<file path="config.mk">
export PLATFORM = asap7
export DESIGN_NAME = square_iterative_hs
export DESIGN_NICKNAME = d
export VERILOG_FILES = /design/src/rtl/square_iterative_hs.sv
export SDC_FILE = /design/constraint.sdc
export NUM_CORES = 1
export LEC_CHECK = 0
export ABC_AREA = 1
export BUFFER_PORTS_ARGS = -buffer_cell BUFx2_ASAP7_75t_R
export CAP_MARGIN = 10
export CORE_AREA = 1 1 19.7 19.9
export CORNER = WC
export DETAILED_ROUTE_END_ITERATION = 10
export DIE_AREA = 0 0 20.7 20.9
export HOLD_SLACK_MARGIN = 12.0
export PLACE_DENSITY_LB_ADDON = 0.05
export RECOVER_POWER = 100
export SYNTH_ARGS = -nofsm -noshare
export SYNTH_HDL_FRONTEND = slang
export SYNTH_SLANG_ARGS = --single-unit
</file>
<file path="constraint.sdc">
# times in ps, capacitances in fF
create_clock -name clk -period 580 [get_ports clk]
set_input_delay 87 -clock clk [delete_from_list [all_inputs] [get_ports clk]]
set_output_delay 87 -clock clk [all_outputs]
set_load 3 [all_outputs]
</file>
<file path="src/rtl/square_iterative_hs.sv">
// square_iterative_hs: fixed-point squarer y = x*x on a signed Q(BITSIZE-FRAC).FRAC operand,
// built as a sequential shift-add multiplier that retires one multiplier bit per clock.
// The result keeps the operand's Q format and saturates to the maximum positive value.
//
// Optional build macro: SQUARE_ROUND_EN
//   defined   -> round-half-up before the saturation check
//   undefined -> truncate (default)
//
// Ports
//   clk        in   1        clock, rising edge
//   reset      in   1        asynchronous, active-high reset
//   in_valid   in   1        data_in is valid
//   in_ready   out  1        block can accept an operand (high only in IDLE)
//   data_in    in   BITSIZE  signed operand x
//   out_valid  out  1        data_out/overflow are valid
//   out_ready  in   1        downstream consumes the result
//   data_out   out  BITSIZE  x*x in the same Q format, saturated
//   overflow   out  1        true square exceeded the maximum and was clamped
module square_iterative_hs #(
   parameter int unsigned BITSIZE = 16,
   parameter int unsigned FRAC    = 11
) (
   input  logic               clk,
   input  logic               reset,
   input  logic               in_valid,
   output logic               in_ready,
   input  logic [BITSIZE-1:0] data_in,
   output logic               out_valid,
   input  logic               out_ready,
   output logic [BITSIZE-1:0] data_out,
   output logic               overflow
);

   localparam int unsigned ACC_W = 2 * BITSIZE;
   // One spare bit so the rounding increment can never wrap the accumulator.
   localparam int unsigned RND_W = ACC_W + 1;
   localparam int unsigned CNT_W = (BITSIZE > 1) ? $clog2(BITSIZE) : 1;

   localparam logic [CNT_W-1:0]   CNT_LAST = CNT_W'(BITSIZE - 1);
   localparam logic [RND_W-1:0]   SAT_MAX  = {{(RND_W - BITSIZE + 1){1'b0}}, {(BITSIZE - 1){1'b1}}};
   localparam logic [BITSIZE-1:0] OUT_MAX  = {1'b0, {(BITSIZE - 1){1'b1}}};
`ifdef SQUARE_ROUND_EN
   localparam logic [RND_W-1:0]   HALF_LSB = RND_W'(1) << (FRAC - 1);
`endif

   typedef enum logic [1:0] {
      IDLE = 2'd0,
      CALC = 2'd1,
      NORM = 2'd2,
      DONE = 2'd3
   } state_t;

   state_t             state_q, state_d;
   logic [BITSIZE-1:0] mag_q, mag_d;
   logic [ACC_W-1:0]   acc_q, acc_d;
   logic [CNT_W-1:0]   cnt_q, cnt_d;
   logic               out_valid_q, out_valid_d;
   logic [BITSIZE-1:0] data_out_q, data_out_d;
   logic               overflow_q, overflow_d;

   logic [BITSIZE-1:0] abs_in_c;
   logic [RND_W-1:0]   scaled_c;

   // Magnitude as unsigned: the most negative code maps to 2^(BITSIZE-1).
   assign abs_in_c = data_in[BITSIZE-1] ? BITSIZE'(~data_in + 1'b1) : data_in;

   // Drop the extra FRAC fraction bits produced by the product.
`ifdef SQUARE_ROUND_EN
   assign scaled_c = (RND_W'(acc_q) + HALF_LSB) >> FRAC;
`else
   assign scaled_c = RND_W'(acc_q) >> FRAC;
`endif

   assign in_ready  = (state_q == IDLE);
   assign out_valid = out_valid_q;
   assign data_out  = data_out_q;
   assign overflow  = overflow_q;

   // State and datapath registers.
   always_ff @(posedge clk or posedge reset) begin
      if (reset) begin
         state_q     <= IDLE;
         mag_q       <= '0;
         acc_q       <= '0;
         cnt_q       <= '0;
         out_valid_q <= 1'b0;
         data_out_q  <= '0;
         overflow_q  <= 1'b0;
      end else begin
         state_q     <= state_d;
         mag_q       <= mag_d;
         acc_q       <= acc_d;
         cnt_q       <= cnt_d;
         out_valid_q <= out_valid_d;
         data_out_q  <= data_out_d;
         overflow_q  <= overflow_d;
      end
   end

   // Next-state and datapath update.
   always_comb begin
      state_d     = state_q;
      mag_d       = mag_q;
      acc_d       = acc_q;
      cnt_d       = cnt_q;
      out_valid_d = out_valid_q;
      data_out_d  = data_out_q;
      overflow_d  = overflow_q;

      unique case (state_q)
         IDLE: begin
            if (in_valid) begin
               mag_d   = abs_in_c;
               acc_d   = '0;
               cnt_d   = '0;
               state_d = CALC;
            end
         end
         CALC: begin
            // Add the partial product for multiplier bit cnt.
            if (mag_q[cnt_q]) begin
               acc_d = acc_q + (ACC_W'(mag_q) << cnt_q);
            end
            cnt_d = CNT_W'(cnt_q + 1'b1);
            if (cnt_q == CNT_LAST) begin
               state_d = NORM;
            end
         end
         NORM: begin
            if (scaled_c > SAT_MAX) begin
               data_out_d = OUT_MAX;
               overflow_d = 1'b1;
            end else begin
               data_out_d = scaled_c[BITSIZE-1:0];
               overflow_d = 1'b0;
            end
            out_valid_d = 1'b1;
            state_d     = DONE;
         end
         DONE: begin
            if (out_ready) begin
               out_valid_d = 1'b0;
               state_d     = IDLE;
            end
         end
         default: state_d = IDLE;
      endcase
   end

endmodule

</file>
==> impl_metrics.py, run 1 <==
metrics = {
    "sta": {
        "period_share_pct": 115,
        "maxSlewHeadroom_pct": -112,
        "setup_viol": 29,
        "period_minus_slack_ps": 669,
        "whs_ps": 27.4,
        "tns_ps": -1983,
        "maxSlewViolCount": 44,
        "worstMarginPinSlew_ps": 679,
        "fin_worst_skew_ps": 10.3,
        "hold_violations": 0,
        "fmax_mhz": 1490,
        "setup_ws_ps": -88.9,
        "rsz0062_at_grt": "yes",
    },
    "layout": {
        "layout_common_cells": "BUFx2 (226), OAI21x1 (180), AOI21x1 (152)",
        "final_nets": 1547,
        "syn2layout_area_growth_pct": 25.3,
        "num-fill-cells": 2057,
        "antenna_cells": 0,
        "final_common_cell": "BUFx2",
        "drive_above_1_share_pct": 36.0,
        "design_area_sq_um": 172,
    },
    "routing": {
        "drt_iter0_markers": 124,
        "drcViolationCount": 0,
        "num_vias": 11300,
        "wl_per_cell_um": 2.25,
        "first_pass_iters": 4,
        "ant_nets": 0,
        "routed_wl_um": 3760,
        "via_per_inst": 6.76,
    },
    "power_and_ir_drop": {
        "power.switching_mw": 0.828,
        "p_per_area_nw_per_um2": 9050,
        "power.leakage_nw": 2110,
        "power_frac_seq_pct": 14.3,
        "ir_worst_vdd_mv": 2.86,
        "combinationalPowerShare_pct": 79.9,
        "clockPowerShare_pct": 5.8,
        "p_sw_share_pct": 53.2,
        "p_int_mw": 0.726,
    },
    "floorplanning": {
        "core_area_sq_um": 347,
        "dieArea_sq_um": 433,
        "die_w_um": 20.7,
        "rows": 69,
        "fp.dieH_um": 20.9,
        "ios": 39,
        "initial_core_util_pct": 39.5,
    },
    "grt": {
        "grt_pass1_vias": 10200,
        "grt_max_degree": 44,
        "grt_remaining_overflow": 0,
        "grt_usage_pct": 10.8,
        "grt_pass1_wl_um": 5720,
    },
    "clocking": {
        "clock_sinks": 71,
        "cts_root_buffer": "BUFx4",
        "clk_pin_slew_ps": 40,
        "cts_tree": "done",
        "cts_buffer_depth": 2,
        "cts_buffers": 9,
        "htree_levels": 3,
        "clkLatencyLatePin_ps": 104,
    },
    "synthesis": {
        "synth_seq_cells": 71,
        "synth_top_area_cell": "DFFASRHQNx1",
        "syn-cell-area_sq_um": 137,
        "ys_warn_count": 1,
        "async_flop_share_pct": 100,
        "synth.top_cell.area_share_pct": 19.6,
        "synth.distinct_cells": 39,
        "synth_area_leaders": "DFFASRHQNx1 (20%), OAI21x1 (15%), AOI21x1 (13%)",
        "ys_seq_area_share_pct": 19.6,
        "avgSynthCellArea_sq_um": 0.116,
        "syn-instance-count": 1179,
        "synthFlopType": "DFFASRHQNx1",
    },
    "place": {
        "place_congestion": 0.578,
        "post_dp_cell_area_sq_um": 163,
        "pre_cts_slack_ps": -111,
        "detailedPlacementHpwl_um": 3180,
        "io_buffers": 37,
    },
    "flow_run": {
        "cap_viol_max_count": 0,
    },
    "hold_path": {
        "hold_class": "in -> reg",
    },
    "run_status": {
        "violations": "slew limit, setup timing",
        "outcome": "finished, violations left",
    },
    "critical_path": {
        "worstPathRequired_ps": 654,
        "crit_path_end_kind": "flop",
        "critical_path_class": "reg -> reg",
        "critical_path_peak_fanout": 7,
        "cp.arrival_ps": 743,
        "cp-start-kind": "flop",
    },
}
-- area by class of cell --
cell class	instances	area, sq um	share of cell area (%)
timing repair buffer	329	28.3	16.5
timing repair inverter	1	0.102	0.0594
multi-input combinational	877	99.3	57.8
tie	72	3.15	1.83
clock inverter	5	0.962	0.560
inverter	166	7.80	4.54
clock buffer	11	1.33	0.772
sequential	71	26.9	15.7
tap	138	4.02	2.34
-- routing by layer --
layer | vias to the layer above | global-route usage (%) | wire length [um]
M5 | 0 | 1.34 | 40
M1 | 4489 | - | -
M2 | 6422 | 25.4 | 1580
M4 | 46 | 1.65 | 162
M6 | 0 | 0 | 0
M3 | 331 | 23.3 | 1980
M7 | - | 0 | 0
-- worst max-delay path, stage by stage, from the launching register on --
cell and delay, ps:
DFFASRHQNx1 93, BUFx6f 47, BUFx12f 36, NOR2x2 23, OAI21x1 38, AOI21x1 31, BUFx3 38, OAI21x1 38
AOI21x1 29, BUFx3 36, OA21x2 45, AOI21x1 28, BUFx3 33, OAI21x1 19, INVx1 23, OAI21x1 26
AND2x2 37, OAI21x1 17
-- path summary, 6_finish.rpt --
check                             start            to  slack, ps  depth (start not counted)
min                         data_in[13]     mag_q[15]         27                          3
max                            cnt_q[0]     acc_q[17]        -89                         17
min in group asynchronous         reset  data_out[12]        164                          2
max in group asynchronous         reset      mag_q[1]         96                          3
min reg2reg                data_out[12]  data_out[12]         82                          1
max reg2reg                    cnt_q[0]     acc_q[17]        -89                         17
-- state kept, by name, indices dropped and copies added (netlist names) --
signal and flops:
data_out 15, cnt_q 4, acc_q 32, overflow 1
state_q 2, mag_q 16, out_valid 1
-- synthesized netlist by cell type, types with 5 or more instances --
| cell type | n |
|---|---|
| BUFx3 | 13 |
| BUFx12f | 5 |
| XNOR2x2 | 7 |
| INVx1 | 156 |
| NOR3x1 | 9 |
| NAND2x2 | 16 |
| NOR2x2 | 19 |
| OAI21x1 | 180 |
| OR3x1 | 10 |
| DFFASRHQNx1 | 71 |
| AOI22x1 | 15 |
| NAND2x1 | 132 |
| AO21x1 | 49 |
| NAND3x1 | 38 |
| AO32x1 | 8 |
| NOR2x1 | 120 |
| XOR2x2 | 25 |
| OR2x2 | 9 |
| INVx2 | 7 |
| AND3x1 | 15 |
| OAI22x1 | 7 |
| AOI21x1 | 152 |
| OA21x2 | 18 |
| AND2x2 | 36 |
| BUFx2 | 32 |
-- kinds of logic after synthesis --
family | share of synthesized area [%]
AO/OA/AOI/OAI | 35.9
XOR/XNOR | 3.74
buffers and inverters | 10.1
flip-flops | 19.6
other | 0.0637
AND/OR/NAND/NOR | 30.6
-- metrics by stage --
| stage | util, % | std cells | total power, mW |
|---|---|---|---|
| detailed placement | 46.9 | 1621 | 1.38 |
| finish | 49.5 | 1670 | 1.56 |
| floorplan | - | 1249 | 1.09 |
| CTS | 49.1 | 1662 | 1.54 |
| global route | 49.5 | 1670 | 1.63 |
| global placement | 46.9 | 1621 | 1.38 |
-- power groups by stage --
stage,registers [mW],logic [mW],clock network (mW)
after floorplan,0.211,0.880,0
after global placement,0.224,1.15,0
after detailed placement,0.224,1.15,0
after CTS,0.223,1.23,0.0917
after global routing,0.227,1.30,0.0964
final,0.222,1.24,0.0902
-- what timing repair did --
action | CTS | global route
cloned | 4 | 0
pin swaps | 102 | 68
endpoints found under the setup margin | 32 | 32
hold buffers | 1 | 1
gates resized for setup | 75 | 34
setup buffers | 21 | 12
hold endpoints to repair | 1 | 1
No activity file was read; power rests on OpenSTA's default activity.
==> inputs of run 2 (changes only) <==
--- a/config.mk
+++ b/config.mk
@@ -8,12 +8,12 @@
 export ABC_AREA = 1
 export BUFFER_PORTS_ARGS = -buffer_cell BUFx2_ASAP7_75t_R
 export CAP_MARGIN = 10
-export CORE_AREA = 1 1 19.7 19.9
+export CORE_AREA = 1 1 18.1 18.3
 export CORNER = WC
 export DETAILED_ROUTE_END_ITERATION = 10
-export DIE_AREA = 0 0 20.7 20.9
+export DIE_AREA = 0 0 19.1 19.3
 export HOLD_SLACK_MARGIN = 12.0
-export PLACE_DENSITY_LB_ADDON = 0.05
+export PLACE_DENSITY = 0.68
 export RECOVER_POWER = 100
 export SYNTH_ARGS = -nofsm -noshare
 export SYNTH_HDL_FRONTEND = slang
==> run 2 against run 1 <==
Compared with the run above:
- the flow still finishes with violations (slew limit, setup timing)
- largest cell class unchanged
- sequential cell count stayed put
- hold slack worse by 6.3 ps
- cell count is 1.5% lower
- highest routed layer unchanged
==> impl_metrics.py, run 2 (synthesized netlist as in run 1, its figures left out) <==
metrics = {
    "run_status": {
        "outcome": "finished, violations left",
        "violations": "slew limit, setup timing",
    },
    "hold_path": {
        "hold_end": "mag_q[0]",
        "min_from": "data_in[0]",
        "hold_class": "in -> reg",
        "hold_depth": 2,
    },
    "layout": {
        "design_area_sq_um": 167,
        "final_nets": 1534,
        "largest_reg_flops": 32,
        "num-fill-cells": 1533,
        "syn2layout_area_growth_pct": 21.9,
        "top_register": "acc_q",
        "final_common_cell": "BUFx2",
        "antenna_cells": 0,
        "regArea_sq_um": 26.9,
        "drive_above_1_share_pct": 33.4,
        "layout.cells.non_filler": 1645,
        "multi_input_area_sq_um": 97.4,
        "layout_common_cells": "BUFx2 (235), OAI21x1 (180), AOI21x1 (152)",
    },
    "floorplanning": {
        "dieArea_sq_um": 369,
        "initial_core_util_pct": 47.3,
        "fp.dieH_um": 19.3,
        "rows": 63,
        "core_area_sq_um": 290,
        "ios": 39,
        "die_w_um": 19.1,
    },
    "sta": {
        "maxSlewHeadroom_pct": -39.0,
        "hold_violations": 0,
        "fmax_mhz": 1480,
        "period_minus_slack_ps": 677,
        "maxSlewViolCount": 34,
        "fin_worst_skew_ps": 7.29,
        "rsz0062_at_grt": "yes",
        "worstMarginPinSlew_ps": 445,
        "tns_ps": -2235,
        "setup_viol": 32,
        "setup_ws_ps": -97.5,
        "period_share_pct": 117,
    },
    "clocking": {
        "clkLatencyLatePin_ps": 100,
        "cts_root_buffer": "BUFx4",
        "clk_pin_slew_ps": 38,
        "cts_buffer_depth": 2,
        "clock_sinks": 71,
        "cts_tree": "done",
        "htree_levels": 3,
        "cts_buffers": 9,
    },
    "routing": {
        "wl_per_cell_um": 1.95,
        "drcViolationCount": 0,
        "drt_iter0_markers": 203,
        "routed_wl_um": 3200,
        "first_pass_iters": 4,
        "via_per_inst": 6.76,
        "ant_nets": 0,
        "num_vias": 11100,
    },
    "critical_path": {
        "cp.arrival_ps": 750,
        "critical_path_peak_fanout": 10,
        "worstPathRequired_ps": 652,
        "crit_path_end_kind": "flop",
        "reg2reg_depth": 16,
        "slowest_delay_ps": 104,
        "cpMaxStageDelayCell": "DFFASRHQNx1",
        "path_cells": "BUFx6f, BUFx6f, NOR2x2, OAI21x1, AOI21x1, OAI21x1, AOI21x1, INVx1, NAND2x1, NOR2x2, AOI21x1, NAND2x1, OAI21x1, OAI21x1, AND2x2, OAI21x1",
        "rr_endpoint": "acc_q[23]",
        "r2r_setup_slack_ps": -97,
        "critical_path_class": "reg -> reg",
        "r2r-start": "cnt_q[0]",
        "cp-start-kind": "flop",
        "critical_path.most_common_cell": "OAI21x1",
    },
    "place": {
        "place_inst": 1608,
        "post_dp_cell_area_sq_um": 162,
        "place_congestion": 0.599,
        "io_buffers": 37,
        "detailedPlacementHpwl_um": 2780,
        "pre_cts_slack_ps": -97.1,
    },
    "power_and_ir_drop": {
        "power.leakage_nw": 2000,
        "ir_worst_vdd_mv": 3.32,
        "p_per_area_nw_per_um2": 8960,
        "p_total_mw": 1.50,
    },
    "grt": {
        "grt_usage_pct": 10.9,
        "grt_max_degree": 35,
        "grt_remaining_overflow": 0,
        "grt_pass1_vias": 10300,
        "grt_pass1_wl_um": 5090,
    },
    "flow_run": {
        "cap_viol_max_count": 0,
    },
}
-- run 2: repair_timing --
| action | CTS | global route |
|---|---|---|
| pin swaps | 42 | 8 |
| hold buffers | 0 | 2 |
| endpoints found under the setup margin | 32 | 32 |
| hold endpoints to repair | 0 | 3 |
| resized for setup | 31 | 4 |
| setup buffers | 12 | 7 |
-- run 2: where the power goes --
group	leakage [nW]	total [mW]	switching, mW	internal (mW)
sequential	155	0.220	0.0532	0.166
combinational	1810	1.19	0.693	0.495
clock	34.1	0.0903	0.0481	0.0421
total	2000	1.50	0.794	0.703
-- run 2: worst max-delay path by stage --
stage / depth (start not counted) / endpoint / startpoint / slack (ps)
3_3_place_gp: 17 / acc_q[20] / cnt_q[0] / -91
4_1_cts: 17 / acc_q[23] / cnt_q[0] / -91
5_1_grt: 16 / acc_q[23] / cnt_q[0] / -119
2_1_floorplan: 17 / acc_q[26] / cnt_q[0] / -41
3_5_place_dp: 17 / acc_q[20] / cnt_q[0] / -97
6_report: 16 / acc_q[23] / cnt_q[0] / -97
-- run 2: final cells by class --
| type | instances | area share, % |
|---|---|---|
| Multi-Input combinational cell | 877 | 58.3 |
| Timing Repair Buffer | 317 | 15.7 |
| Tie cell | 72 | 1.88 |
| Tap cell | 126 | 2.20 |
| Sequential cell | 71 | 16.1 |
| Clock inverter | 4 | 0.357 |
| Clock buffer | 12 | 0.915 |
| Inverter | 166 | 4.63 |
-- run 2: routing by layer --
metal,vias to the layer above,GRT usage [%],wire (um),part of all wire (%)
M1,4465,-,-,-
M2,6107,25.4,1210,38
M3,513,23.6,1660,52
M4,40,1.40,266,8.3
M5,0,2.32,64,2.0
M6,0,0,0,0
M7,-,0,0,0
-- run 2: critical path: cells and delay by family, from the launching register on --
kind	cells	cell delay, ps
DFF	1	104
buffers and inverters	3	117
AOI/OAI and AO/OA	8	258
and+or+nand+nor	5	166
-- run 2: metrics by stage --
stage / hold WS, ps / utilization (%)
final: 21.1 / 57.6
after global routing: 12.6 / 57.6
after CTS: 13.9 / 57.3
after detailed placement: 83.9 / 55.9
after global placement: 82.8 / 55.9
after floorplan: 80.6 / -
